<file path="config.mk">
export PLATFORM = asap7
export DESIGN_NAME = weight_seq_ctrl
export DESIGN_NICKNAME = d
export VERILOG_FILES = /design/src/rtl/weight_seq_ctrl.sv
export SDC_FILE = /design/constraint.sdc
export NUM_CORES = 1
export LEC_CHECK = 0
export ABC_AREA = 1
export BUFFER_PORTS_ARGS = -buffer_cell BUFx4_ASAP7_75t_R
export CELL_PAD_IN_SITES_DETAIL_PLACEMENT = 0
export CELL_PAD_IN_SITES_GLOBAL_PLACEMENT = 2
export CORE_MARGIN = 1
export CORE_UTILIZATION = 35
export CORNER = TC
export CTS_CLUSTER_DIAMETER = 5
export DETAILED_ROUTE_END_ITERATION = 12
export PLACE_DENSITY = 0.87
export SYNTH_ARGS = -nofsm -noshare
export SYNTH_HDL_FRONTEND = slang
export SYNTH_SLANG_ARGS = --single-unit
</file>
<file path="constraint.sdc">
# times in ps, capacitances in fF
create_clock -name clk -period 520 [get_ports clk]
set_input_delay 104 -clock clk [delete_from_list [all_inputs] [get_ports clk]]
set_output_delay 104 -clock clk [all_outputs]
set_load 1 [all_outputs]
</file>
<file path="src/rtl/weight_seq_ctrl.sv">
// weight_seq_ctrl: streams weight-memory address pairs and serialises updates.
// Define WSEQ_ABORT_EN to add an abort input that cancels a running sweep.
module weight_seq_ctrl #(
    parameter int ADDR_WIDTH = 4,
    parameter int DATA_WIDTH = 16,
    parameter int DEPTH      = 9
) (
    input  logic                  clk,
    input  logic                  rst_n,
`ifdef WSEQ_ABORT_EN
    input  logic                  abort,
`endif
    input  logic                  start,
    output logic                  busy,
    output logic                  done,
    input  logic                  upd_req,
    input  logic [ADDR_WIDTH-1:0] upd_addr,
    input  logic [DATA_WIDTH-1:0] upd_data,
    output logic                  upd_ack,
    output logic                  upd_err,
    output logic [ADDR_WIDTH-1:0] mem_read_addr_1,
    output logic [ADDR_WIDTH-1:0] mem_read_addr_2,
    input  logic [DATA_WIDTH-1:0] mem_read_data_1,
    input  logic [DATA_WIDTH-1:0] mem_read_data_2,
    output logic                  mem_write_en,
    output logic [ADDR_WIDTH-1:0] mem_write_addr,
    output logic [DATA_WIDTH-1:0] mem_write_data,
    output logic                  pair_valid,
    input  logic                  pair_ready,
    output logic [DATA_WIDTH-1:0] pair_w1,
    output logic [DATA_WIDTH-1:0] pair_w2,
    output logic                  pair_last
);

    localparam int            IW  = ADDR_WIDTH + 1;
    localparam logic [IW-1:0] DEP = IW'(DEPTH);
    localparam logic [IW-1:0] ONE = IW'(1);
    localparam logic [IW-1:0] TWO = IW'(2);

    typedef enum logic [1:0] {IDLE, WR, SWEEP} state_t;

    state_t                state_q, state_d;
    logic [IW-1:0]         idx_q, idx_d;
    logic                  pend_q, pend_d;
    logic                  valid_q, valid_d;
    logic                  last_q, last_d;
    logic [DATA_WIDTH-1:0] w1_q, w1_d, w2_q, w2_d;
    logic                  done_q, done_d;
    logic                  ack_q, ack_d, err_q, err_d;
    logic                  we_q, we_d;
    logic [ADDR_WIDTH-1:0] wa_q, wa_d;
    logic [DATA_WIDTH-1:0] wd_q, wd_d;

    logic [IW-1:0] fetch, fetch1;
    logic          fetch_ok, fetch1_ok, upd_ok, go, capture, abort_i;

    // Read port always points at the pair that would be captured this edge
    assign fetch     = (state_q == SWEEP) ? idx_q + TWO : '0;
    assign fetch1    = fetch + ONE;
    assign fetch_ok  = fetch < DEP;
    assign fetch1_ok = fetch1 < DEP;
    assign upd_ok    = {1'b0, upd_addr} < DEP;
    assign go        = pend_q | start;

`ifdef WSEQ_ABORT_EN
    assign abort_i = abort;
`else
    assign abort_i = 1'b0;
`endif

    assign mem_read_addr_1 = fetch_ok ? fetch[ADDR_WIDTH-1:0] : '0;
    assign mem_read_addr_2 = fetch1_ok ? fetch1[ADDR_WIDTH-1:0] : '0;

    always_comb begin
        state_d = state_q;
        idx_d   = idx_q;
        pend_d  = pend_q | start;
        valid_d = valid_q;
        last_d  = last_q;
        w1_d    = w1_q;
        w2_d    = w2_q;
        done_d  = 1'b0;
        ack_d   = 1'b0;
        err_d   = 1'b0;
        we_d    = 1'b0;
        wa_d    = wa_q;
        wd_d    = wd_q;
        capture = 1'b0;
        unique case (state_q)
            IDLE: begin
                if (upd_req) begin
                    state_d = WR;
                    ack_d   = 1'b1;
                    err_d   = !upd_ok;
                    we_d    = upd_ok;
                    wa_d    = upd_addr;
                    wd_d    = upd_data;
                end else if (go) begin
                    capture = 1'b1;
                    pend_d  = 1'b0;
                    state_d = SWEEP;
                end
            end
            WR: begin
                // Write commits at the negedge, so a sweep may read it at once
                if (go) begin
                    capture = 1'b1;
                    pend_d  = 1'b0;
                    state_d = SWEEP;
                end else begin
                    state_d = IDLE;
                end
            end
            SWEEP: begin
                if (abort_i) begin
                    valid_d = 1'b0;
                    idx_d   = '0;
                    pend_d  = 1'b0;
                    state_d = IDLE;
                end else if (valid_q && pair_ready) begin
                    if (!last_q) begin
                        capture = 1'b1;
                        idx_d   = fetch;
                    end else begin
                        valid_d = 1'b0;
                        done_d  = 1'b1;
                        idx_d   = '0;
                        state_d = IDLE;
                    end
                end
            end
            default: state_d = IDLE;
        endcase
        if (capture) begin
            valid_d = 1'b1;
            w1_d    = mem_read_data_1;
            w2_d    = fetch1_ok ? mem_read_data_2 : '0;
            last_d  = (fetch + TWO) >= DEP;
        end
    end

    always_ff @(posedge clk or negedge rst_n) begin
        if (!rst_n) begin
            state_q <= IDLE;
            idx_q   <= '0;
            pend_q  <= 1'b0;
            valid_q <= 1'b0;
            last_q  <= 1'b0;
            w1_q    <= '0;
            w2_q    <= '0;
            done_q  <= 1'b0;
            ack_q   <= 1'b0;
            err_q   <= 1'b0;
            we_q    <= 1'b0;
            wa_q    <= '0;
            wd_q    <= '0;
        end else begin
            state_q <= state_d;
            idx_q   <= idx_d;
            pend_q  <= pend_d;
            valid_q <= valid_d;
            last_q  <= last_d;
            w1_q    <= w1_d;
            w2_q    <= w2_d;
            done_q  <= done_d;
            ack_q   <= ack_d;
            err_q   <= err_d;
            we_q    <= we_d;
            wa_q    <= wa_d;
            wd_q    <= wd_d;
        end
    end

    assign busy           = (state_q != IDLE) | pend_q;
    assign done           = done_q;
    assign upd_ack        = ack_q;
    assign upd_err        = err_q;
    assign mem_write_en   = we_q;
    assign mem_write_addr = wa_q;
    assign mem_write_data = wd_q;
    assign pair_valid     = valid_q;
    assign pair_w1        = w1_q;
    assign pair_w2        = w2_q;
    assign pair_last      = last_q;

endmodule
</file>
== After elaboration in Yosys (flattened, before gate mapping) ==
Cells that the tools add are included.
Storage, ports and cells
  flip-flop bits (word level): 66
  bits in latches: 0
  memory bits (writable): 0
  ROM bits: 0
  input port bits: 57
  word-level logic and storage cells: 69
  memories: 0
Cells by class
  $add $sub $neg: 3
  multiply operators: 0
  divide/modulo/power cells: 0
  order comparisons: 4
  eq/ne operators: 5
  shift operators: 0
  muxes and demuxes: 31
  bitwise operators: 2
  reductions and logical operators: 11
Operators by type and width (count)
  2-to-1 mux 1 bit: 18
  2-to-1 mux 16 bit: 1
  adder 5 x 2 -> 5 bit, second input constant: 2
  < comparator 5 x 4 -> 1 bit, second input constant: 2
  2-to-1 mux 2 bit: 5
  2-to-1 mux 5 bit: 2
  2-to-1 mux 4 bit: 2
  nonzero test 2 bit: 4
  one-hot mux 2 bit (3 select lines): 1
  AND reduction 3 bit: 2
  adder 5 x 1 -> 5 bit, second input constant: 1
  greater-or-equal comparator 5 x 4 -> 1 bit, second input constant: 1
  < comparator 4 bit, second input constant: 1
  AND reduction 2 bit: 2
  inequality test 3 bit, second input constant: 1
  one-hot mux 1 bit (3 select lines): 1
  equality test 2 x 1 -> 1 bit, second input constant: 1
  equality test 2 bit, second input constant: 1
  zero test 2 bit: 1
  inequality test 2 x 1 -> 1 bit, second input constant: 1
  inequality test 2 bit, second input constant: 1
  OR 1 bit: 2
  one-hot mux 1 bit (2 select lines): 1
  logical AND 1 bit: 1
  zero test 1 bit: 1

== Logic depth before layout (Yosys ltp) ==
Gate-level depths: netlist of the first run.
  word-level depth: 6
  gate-level depth with buffers: 10
  depth with buffers taken out: 9

== Worst setup path before layout of the first run ==
No wires, ideal clock.
  path kind: reg2out
  start: reg state_q[1]
  end: out mem_read_addr_2[0]
  arrival: 245.7 ps
  required time: 416.0 ps
  path slack: 170.3 ps
  cell stages (with the launch flop): 9
  path buffers: 1
  path through: DFFASRHQNx1 INVx3 NAND3x1 NOR2x1 NAND2x1 XOR2x1 OAI21x1 BUFx6f NOR2x1
On the way
  word-level cells in the longest chain between the ends: 5
Ends and longest elaborated chain
  from (decl): RTL line 42  | state_t state_q, state_d;
  from (signal assigned): RTL line 158  | state_q <= state_d;
  equality test 2 bit *: RTL line 58  | assign fetch = (state_q == SWEEP) ? idx_q + TWO : '0;
  2-to-1 mux 5 bit *: RTL line 58
  adder 5 x 1 -> 5 bit *: RTL line 59  | assign fetch1 = fetch + ONE;
  < comparator 5 x 4 -> 1 bit: RTL line 61  | assign fetch1_ok = fetch1 < DEP;
  2-to-1 mux 4 bit *: RTL line 72  | assign mem_read_addr_2 = fetch1_ok ? fetch1[ADDR_WIDTH-1:0] : '0;
  to (decl): RTL line 22  | output logic [ADDR_WIDTH-1:0] mem_read_addr_2,
Every way passes the cells marked *; elsewhere a longest branch is shown, timed or not.

== Final worst setup path of the first run ==
  start: reg idx_q[2]
  end: out mem_read_addr_2[2]
On the way
  word-level cells in the longest chain between the ends: 5
Ends and longest elaborated chain
  from (decl): RTL line 43  | logic [IW-1:0] idx_q, idx_d;
  from (signal assigned): RTL line 159  | idx_q <= idx_d;
  adder 5 x 2 -> 5 bit *: RTL line 58
  2-to-1 mux 5 bit *: RTL line 58
  adder 5 x 1 -> 5 bit *: RTL line 59
  < comparator 5 x 4 -> 1 bit: RTL line 61
  2-to-1 mux 4 bit *: RTL line 72
Marks and branches as above.

==> run_results.csv, run 1 <==
group,metric,value,unit
timing,fmax,2.20,GHz
cts,clk_path_buf_depth,2,
setup_path,worstReg2RegEnd,"pair_w2[15]",
setup_path,crit_path_start,"idx_q[2]",
global_routing,grt_max_degree,67,
logic_synthesis,avg_cell_area_syn,0.143,um2
logic_synthesis,synth.cell_area,48.1,um2
logic_synthesis,synth_async_sr_flop_share,100,%
power,total_switching_power,0.000326,W
logic_synthesis,post_synth_main_area_contributors,"DFFASRHQNx1_ASAP7_75t_R (52%), NOR2x1_ASAP7_75t_R (8.5%), AO21x1_ASAP7_75t_R (7.5%)",
place,detailedPlacementHpwl,761,um
global_routing,globalRouteTotalUtil,6.77,%
timing,post-route-min-period,455,ps
power,share_seq_of_total_power,34.3,%
setup_path,critical_path_peak_fanout,6,
cts,cts_root_buffer,"BUFx4_ASAP7_75t_R",
timing,period_share,87.5,%
final_layout,n_antenna_cell,0,
worst_hold_path,holdPathStages,2,
logic_synthesis,synth-main-ff-cell,"DFFASRHQNx1_ASAP7_75t_R",
die,count_of_pins_on_the_block_boundary,124,
die,dieWidth,13.7,um
final_layout,area.sequential,25.0,um2
timing,finalMaxSlewViolations,0,
place,buffer_ports.inserted,123,
place,numPlacedInstances,597,
logic_synthesis,portion_of_synthesized_cell_area_occupied_by_the_leading_cell_type,52.0,%
cts,cts_made_buffers,9,
place,gp_congestion,0.539,
timing,final.hold.worst_slack,58.3,ps
routing,avgViaCountPerCell,5.64,
cts,post-cts-setup-buffers,0,
cts,cts_tree,"done",
power,power.total,0.000866,W
timing,number_of_endpoints_with_negative_hold_slack_in_the_final_report,0,
logic_synthesis,synth_largest_area_cell,"DFFASRHQNx1_ASAP7_75t_R",
setup_path,crit_type,"register to output port",
routing,drt_pre_antenna_iters,3,
global_routing,grt_overflow_total,0,
final_layout,layout_common_cells,"BUFx4_ASAP7_75t_R (132), INVx1_ASAP7_75t_R (69), DFFASRHQNx1_ASAP7_75t_R (66), TIEHIx1_ASAP7_75t_R (66), NOR2x1_ASAP7_75t_R (47)",
setup_path,r2r_setup_slack,144,ps
logic_synthesis,synth_sequential_area_ratio,52.0,%
final_layout,instances_no_fill,613,
global_routing,grt_first_pass_wirelength,1620,um
logic_synthesis,synth.lib_cells_used.distinct,30,
final_layout,footprint_of_the_multi_input_gates,17.8,um2
setup_path,crit-reg2reg-launch,"state_q[1]",
power,p_comb_share,52.2,%
power,irDropWorstVdd,3.67,mV
timing,worst-slew-pin-transition,177,ps
power,internal_power,0.000540,W
outcome,run_status,"complete, no violations",
timing,final_setup_violation_count,0,
timing,rsz_0062_raised_after_global_routing,"no",
routing,route.m4.wl,67,um
setup_path,reg2regPathDepth,9,
routing,m3RoutedLength,456,um
final_layout,utilization,49.0,%
die,die_y,13.7,um
cts,cts-htree-levels,3,
routing,wl_m2,373,um
routing,route.final.wire_length,999,um
routing,drc,0,
die,floorplan.initialDensity,35.5,%
final_layout,layout.nets,579,
setup_path,data_required_time_at_the_worst_endpoint,416,ps
global_routing,grt_pass1_vias,3348,
worst_hold_path,hold_path.startpoint,"upd_addr[3]",
logic_synthesis,synth.ff_latch_count,66,
cts,cts_hold_buf,0,
power,power_leakage,46.4,nW
final_layout,post_route_cells_drive_above_1_share,29.8,%
timing,slew-limit-headroom,44.5,%
routing,drt_first_iter_violations,52,
die,placementRows,43,
setup_path,crit_end_element,"output port",
timing,setup_total_negative_slack,0,ps
logic_synthesis,ys_warn_count,1,
worst_hold_path,holdPathEnd,"mem_write_en",
power,share_clk_of_total_power,13.5,%
die,floorplan.die_area,188,um2
cts,worst_setup_hold_path_clk_slew,20,ps
final_layout,layout.cells.most_common,"BUFx4_ASAP7_75t_R",
final_layout,fillCellCount,732,
logic_synthesis,synthCells,337,
die,core_area,135,um2
worst_hold_path,hold_path.class,"primary input to register",
routing,wl_per_cell,1.63,um
final_layout,syn_to_layout_area_delta,37.8,%
power,power_density,13100,nW/um2
setup_path,critical_path.startpoint_type,"register",
cts,worst_skew_pair.late_latency,61,ps
power,power_switching_share,37.7,%
cts,post_cts.resized_instances,0,
timing,skew,3.08,ps
routing,route.vias.total,3455,
cts,clock-sinks,66,
job,maxCapViolCount,0,
setup_path,critPathArrivalTime,351,ps
routing,ant_nets,0,
flip-flops by register name, indices dropped and copies added, names as in the netlist:
register and count:
upd_err 1, pair_valid 1, state_q 2, idx_q 5
mem_write_addr 4, pair_w2 16, pend_q 1, pair_last 1
done 1, mem_write_data 16, mem_write_en 1, pair_w1 16
upd_ack 1
per-layer routing:
metal  vias to the layer above  part of all wire, %  global-route usage [%]
M6                           0                    0                       0
M5                           2                   10                    5.15
M2                        1829                   37                    14.0
M1                        1317                    -                       -
M7                           -                    0                       0
M3                         201                   46                    12.4
M4                         106                  6.7                    2.14
per-stage QoR:
stage	setup slack [ps]	instance area [um2]
2_1_floorplan	170	50.9
3_3_place_gp	141	64.4
3_5_place_dp	135	64.4
4_1_cts	63.9	66.3
5_1_grt	47.5	66.3
6_report	64.8	66.3
cell type report:
class	count	area share [%]
Timing Repair Buffer	126	19.4
Inverter	72	4.95
Sequential cell	66	37.7
Multi-Input combinational cell	181	26.9
Tie cell	66	4.35
Clock buffer	16	2.90
Tap cell	86	3.78
cells in the mapped netlist, types with 4 or more instances:
| master | instances |
|---|---|
| NAND2x1_ASAP7_75t_R | 36 |
| AND3x1_ASAP7_75t_R | 6 |
| INVx1_ASAP7_75t_R | 69 |
| AOI21x1_ASAP7_75t_R | 4 |
| AND2x2_ASAP7_75t_R | 5 |
| BUFx3_ASAP7_75t_R | 5 |
| AO21x1_ASAP7_75t_R | 41 |
| OAI21x1_ASAP7_75t_R | 23 |
| DFFASRHQNx1_ASAP7_75t_R | 66 |
| BUFx2_ASAP7_75t_R | 6 |
| NOR2x1_ASAP7_75t_R | 47 |
power groups by stage:
stage	Sequential [W]	Combinational [W]	Clock (W)
after floorplan	0.000287	0.000327	0
after global placement	0.000300	0.000454	0
after detailed placement	0.000301	0.000456	0
after CTS	0.000297	0.000458	0.000120
after global routing	0.000301	0.000477	0.000126
final	0.000297	0.000452	0.000117
worst max-delay path, stage by stage (launching register included):
cell	delay (ps)
DFFASRHQNx1_ASAP7_75t_R	93
NOR2x2_ASAP7_75t_R	29
INVx1_ASAP7_75t_R	14
OAI21x1_ASAP7_75t_R	15
AOI21x1_ASAP7_75t_R	28
XOR2x1_ASAP7_75t_R	33
OAI21x1_ASAP7_75t_R	29
NOR2x1_ASAP7_75t_R	18
BUFx4_ASAP7_75t_R	29
kinds of logic (layout without fill, tap and decap cells):
family / after synthesis / after routing / share of synthesized area, %
and+or+nand+nor: 106 / 106 / 20.8
xor gates and xnor gates: 3 / 3 / 1.03
AOI/OAI and AO/OA: 72 / 72 / 15.2
buffers and inverters: 89 / 214 / 10.9
DFF: 66 / 66 / 52.0
other: 1 / 66 / 0.0909
worst max-delay path by stage:
stage / end / slack (ps) / cells after the start
after floorplan: mem_read_addr_2[0] / 170 / 8
after global placement: mem_read_addr_2[2] / 141 / 8
after detailed placement: mem_read_addr_2[1] / 135 / 8
after CTS: mem_read_addr_2[1] / 64 / 8
after global routing: mem_read_addr_2[1] / 48 / 8
final: mem_read_addr_2[2] / 65 / 8
Note: power is estimated with default switching activity, not from simulation.
==> run 2: changes to the inputs <==
- PLACE_DENSITY: 0.87 -> 0.95
==> run_results.csv, run 2 (synthesis gave the netlist of run 1 again) <==
group,metric,value,unit
outcome,run_status,"complete, no violations",
cts,cts_root_buffer,"BUFx4_ASAP7_75t_R",
global_routing,grt_max_degree,67,
die,floorplan.initialDensity,35.5,%
setup_path,crit_type,"register to output port",
timing,period_share,87.7,%
routing,drc,0,
setup_path,data_required_time_at_the_worst_endpoint,416,ps
cts,post_cts.resized_instances,0,
routing,route.vias.total,3348,
setup_path,crit_path_start,"idx_q[1]",
setup_path,critical_path_peak_fanout,6,
timing,finalMaxSlewViolations,0,
timing,final.hold.worst_slack,59.8,ps
global_routing,busiest_layer,"M2",
global_routing,grt_overflow_total,0,
cts,clk_path_buf_depth,2,
cts,clock-sinks,66,
global_routing,grt_util_m3,12.6,%
die,count_of_pins_on_the_block_boundary,124,
timing,skew,3.80,ps
place,gp_congestion,0.531,
final_layout,layout.cells.most_common,"BUFx4_ASAP7_75t_R",
die,die_y,13.7,um
cts,cts-htree-levels,3,
worst_hold_path,hold_path.startpoint,"upd_addr[3]",
global_routing,grt_pass1_vias,3425,
final_layout,stdcell_area,66.2,um2
die,floorplan.die_area,188,um2
place,dp_worst_setup_slack,135,ps
routing,drt_pre_antenna_iters,3,
setup_path,crit_end_element,"output port",
routing,drt_first_iter_violations,61,
routing,avgViaCountPerCell,5.47,
setup_path,critical_path.startpoint_type,"register",
timing,fmax,2.19,GHz
routing,route.final.wire_length,1010,um
final_layout,footprint_of_the_multi_input_gates,17.8,um2
final_layout,layout.nets,579,
cts,cts_hold_buf,0,
final_layout,syn_to_layout_area_delta,37.6,%
final_layout,area.sequential,25.0,um2
timing,final_setup_violation_count,0,
routing,wl_per_cell,1.65,um
power,power.total,0.000859,W
final_layout,post_route_cells_drive_above_1_share,29.7,%
place,buffer_ports.inserted,123,
global_routing,globalRouteTotalUtil,6.73,%
power,power_leakage,46.2,nW
setup_path,crit-reg2reg-launch,"state_q[1]",
worst_hold_path,hold_path.class,"primary input to register",
final_layout,layout_common_cells,"BUFx4_ASAP7_75t_R (132), INVx1_ASAP7_75t_R (69), DFFASRHQNx1_ASAP7_75t_R (66), TIEHIx1_ASAP7_75t_R (66), NOR2x1_ASAP7_75t_R (47)",
timing,slew-limit-headroom,50.5,%
timing,number_of_endpoints_with_negative_hold_slack_in_the_final_report,0,
timing,setup_ws,64.2,ps
die,dieWidth,13.7,um
setup_path,critPathArrivalTime,352,ps
timing,rsz_0062_raised_after_global_routing,"no",
timing,worst-slew-pin-transition,158,ps
die,core_area,135,um2
place,detailedPlacementHpwl,753,um
global_routing,grt_util_m2,14.3,%
final_layout,fillCellCount,744,
power,irDropWorstVdd,3.62,mV
timing,setup_total_negative_slack,0,ps
routing,ant_nets,0,
global_routing,globalRoutem4Util,2.50,%
cts,cts_tree,"done",
power,power_density,13000,nW/um2
global_routing,grt_first_pass_wirelength,1640,um
place,instance_area_after_placement,64.4,um2
cts,worst_setup_hold_path_clk_slew,20,ps
die,placementRows,43,
job,maxCapViolCount,0,
timing,post-route-min-period,456,ps
cts,worst_skew_pair.late_latency,61,ps
final_layout,n_antenna_cell,0,
cts,cts_made_buffers,9,
cts,post-cts-setup-buffers,0,
[run 2: worst paths after layout]
check                                     end  slack, ps  depth (start not counted)
setup / recovery           mem_read_addr_2[2]         64                          7
hold / removal                   mem_write_en         60                          2
setup reg to reg                  pair_w2[13]        144                          9
hold reg to reg                        pend_q         65                          1
max in group asynchronous              pend_q        408                          1
min in group asynchronous          pair_w1[8]         72                          1
[run 2: power by group]
| group | switching [W] | internal, W |
|---|---|---|
| registers | 0.0000533 | 0.000243 |
| logic | 0.000223 | 0.000229 |
| clock network | 0.0000496 | 0.0000608 |
[run 2: per-stage QoR]
step,cells,utilization (%)
after floorplan,402,-
after global placement,597,47.5
after detailed placement,597,47.5
after CTS,612,48.9
after global routing,612,48.9
final,612,48.9
[run 2: cell type report]
type / instances / share of cell area (%)
clock buffers: 14 / 2.60
multi-input cells: 181 / 26.9
clock inverters: 1 / 0.110
tie cells: 66 / 4.36
repair buffers: 126 / 19.5
flip-flops and latches: 66 / 37.8
inverters: 72 / 4.96
well taps: 86 / 3.79
[run 2: worst max-delay path, cell delays in order (launching register included)]
cell and delay (ps):
DFFASRHQNx1_ASAP7_75t_R 89, NAND3x1_ASAP7_75t_R 53, NOR2x1_ASAP7_75t_R 28, NAND2x1_ASAP7_75t_R 27, XOR2x1_ASAP7_75t_R 27, OAI21x1_ASAP7_75t_R 22
NOR2x1_ASAP7_75t_R 16, BUFx4_ASAP7_75t_R 27
[run 2: per-layer routing]
layer / wire, um / up-vias
M1: - / 1316
M2: 390 / 1765
M5: 76 / 0
M3: 465 / 182
M6: 0 / 0
M4: 76 / 85
M7: 0 / -
==> run 3: changes to the inputs <==
- RECOVER_POWER: unset -> 100
==> run_results.csv, run 3 (synthesis gave the netlist of run 1 again) <==
group,metric,value,unit
cts,clock-sinks,66,
setup_path,crit_end_element,"register",
global_routing,grt_overflow_total,0,
place,gp_congestion,0.531,
die,count_of_pins_on_the_block_boundary,124,
power,total_switching_power,0.000323,W
timing,slew-limit-headroom,9.90,%
routing,avgViaCountPerCell,5.48,
power,share_seq_of_total_power,34.6,%
place,dp_worst_setup_slack,135,ps
setup_path,path_delay_family,"simple AND/OR/NAND/NOR gates",
global_routing,grt_pass1_vias,3425,
cts,worst_setup_hold_path_clk_slew,20,ps
setup_path,data_required_time_at_the_worst_endpoint,561,ps
final_layout,layout.cells.most_common,"BUFx4_ASAP7_75t_R",
power,share_clk_of_total_power,12.9,%
power,power_switching_share,37.8,%
timing,worst-slew-pin-transition,288,ps
final_layout,n_antenna_cell,0,
timing,number_of_endpoints_with_negative_hold_slack_in_the_final_report,0,
final_layout,post_route_cells_drive_above_1_share,28.7,%
power,power_density,13000,nW/um2
setup_path,crit_type,"register to register",
power,p_comb_share,52.5,%
power,power_leakage,45.7,nW
routing,route.vias.total,3353,
die,placementRows,43,
power,irDropWorstVdd,3.62,mV
final_layout,layout.nets,579,
worst_hold_path,hold_path.class,"primary input to register",
cts,worst_skew_pair.late_latency,61,ps
setup_path,cp_max_delay_cell,"NAND2x1_ASAP7_75t_R",
timing,rsz_0062_raised_after_global_routing,"no",
final_layout,utilization,48.6,%
timing,skew,3.88,ps
global_routing,grt_max_degree,67,
power,power.total,0.000855,W
setup_path,critical_path_peak_fanout,33,
timing,final_setup_violation_count,0,
routing,wl_per_cell,1.65,um
timing,setup_ws,41.0,ps
setup_path,maximum_single_stage_delay_on_the_critical_path,102,ps
die,die_y,13.7,um
setup_path,critical_path.startpoint_type,"register",
place,buffer_ports.inserted,123,
die,dieWidth,13.7,um
cts,post-cts-setup-buffers,0,
global_routing,grt_first_pass_wirelength,1640,um
final_layout,layout_common_cells,"BUFx4_ASAP7_75t_R (131), INVx1_ASAP7_75t_R (70), DFFASRHQNx1_ASAP7_75t_R (66), TIEHIx1_ASAP7_75t_R (66), NOR2x1_ASAP7_75t_R (47)",
routing,route.final.wire_length,1010,um
timing,finalMaxSlewViolations,0,
routing,drt_pre_antenna_iters,3,
timing,setup_total_negative_slack,0,ps
routing,drc,0,
timing,period_share,92.1,%
place,detailedPlacementHpwl,753,um
die,floorplan.initialDensity,35.5,%
outcome,run_status,"complete, no violations",
job,maxCapViolCount,0,
timing,fmax,2.09,GHz
setup_path,worst_path_most_repeated_cell,"NAND2x1_ASAP7_75t_R",
cts,cts_root_buffer,"BUFx4_ASAP7_75t_R",
routing,drt_first_iter_violations,66,
global_routing,globalRouteTotalUtil,6.73,%
cts,cts-htree-levels,3,
timing,post-route-min-period,479,ps
die,floorplan.die_area,188,um2
timing,final.hold.worst_slack,59.8,ps
power,internal_power,0.000532,W
cts,cts_hold_buf,0,
cts,cts_tree,"done",
setup_path,critPathArrivalTime,520,ps
setup_path,timing.critical_path.cells,"INVx1, NAND2x1, INVx4, AND3x1, NAND2x1, NAND2x1, BUFx6f, NAND2x1, OAI21x1",
routing,ant_nets,0,
cts,clk_path_buf_depth,2,
final_layout,syn_to_layout_area_delta,36.8,%
cts,post_cts.resized_instances,0,
die,core_area,135,um2
final_layout,fillCellCount,751,
setup_path,worst-path-buf-inv,3,
cts,cts_made_buffers,9,
-- run 3: cell count changes in the layout (fill, tap and decap cells not counted) --
cell | before | now
BUFx3_ASAP7_75t_R | 2 | 1
BUFx2_ASAP7_75t_R | 1 | 3
AND3x1_ASAP7_75t_R | 6 | 7
INVx3_ASAP7_75t_R | 2 | 1
AND3x4_ASAP7_75t_R | 1 | 0
NAND2x1_ASAP7_75t_R | 36 | 39
INVx1_ASAP7_75t_R | 69 | 70
BUFx4_ASAP7_75t_R | 132 | 131
NAND2x2_ASAP7_75t_R | 3 | 0
-- run 3: power by group through the flow --
stage	Sequential, W	Combinational, W	Clock [W]
floorplan	0.000287	0.000327	0
global placement	0.000300	0.000453	0
detailed placement	0.000301	0.000455	0
CTS	0.000297	0.000457	0.000114
global route	0.000300	0.000475	0.000118
finish	0.000296	0.000449	0.000110
-- run 3: path summary, 6_finish.rpt --
path / from / endpoint / slack, ps / depth (start not counted)
min in group asynchronous: rst_n / pair_w1[8] / 104 / 1
hold reg to reg: pend_q / pend_q / 65 / 1
setup / recovery: state_q[1] / pair_w2[13] / 41 / 9
setup reg to reg: state_q[1] / pair_w2[13] / 41 / 9
hold / removal: upd_addr[3] / mem_write_en / 60 / 2
max in group asynchronous: rst_n / pend_q / 362 / 1
-- run 3: final cells by class --
type / count / area, um2 / share of cell area (%)
clock buffer: 14 / 1.72 / 2.61
clock inverter: 1 / 0.0729 / 0.111
inverter: 72 / 3.25 / 4.94
multi-input combinational: 181 / 17.5 / 26.6
sequential: 66 / 25.0 / 38.0
tap: 86 / 2.51 / 3.81
tie: 66 / 2.89 / 4.39
timing repair buffer: 126 / 12.8 / 19.5
-- run 3: worst reg2reg max path, stage delays in order, from the launching register on --
cell and delay (ps):
DFFASRHQNx1_ASAP7_75t_R 79, INVx1_ASAP7_75t_R 32, NAND2x1_ASAP7_75t_R 34, INVx4_ASAP7_75t_R 21
AND3x1_ASAP7_75t_R 47, NAND2x1_ASAP7_75t_R 32, NAND2x1_ASAP7_75t_R 102, BUFx6f_ASAP7_75t_R 62
NAND2x1_ASAP7_75t_R 33, OAI21x1_ASAP7_75t_R 17
-- run 3: per-layer routing --
metal	vias to the layer above	share of wire, %	routed length, um	GRT usage, %
M1	1316	-	-	-
M5	0	7.5	76	3.89
M6	0	0	0	0
M4	85	7.5	76	2.50
M3	180	46	467	12.6
M7	-	0	0	0
M2	1772	39	390	14.3
-- run 3: metrics by stage --
step                      cell area [um2]  std cells
after floorplan                      50.9        402
after global placement               64.4        597
after detailed placement             64.4        597
after CTS                            66.2        612
after global routing                 65.8        612
final                                65.8        612
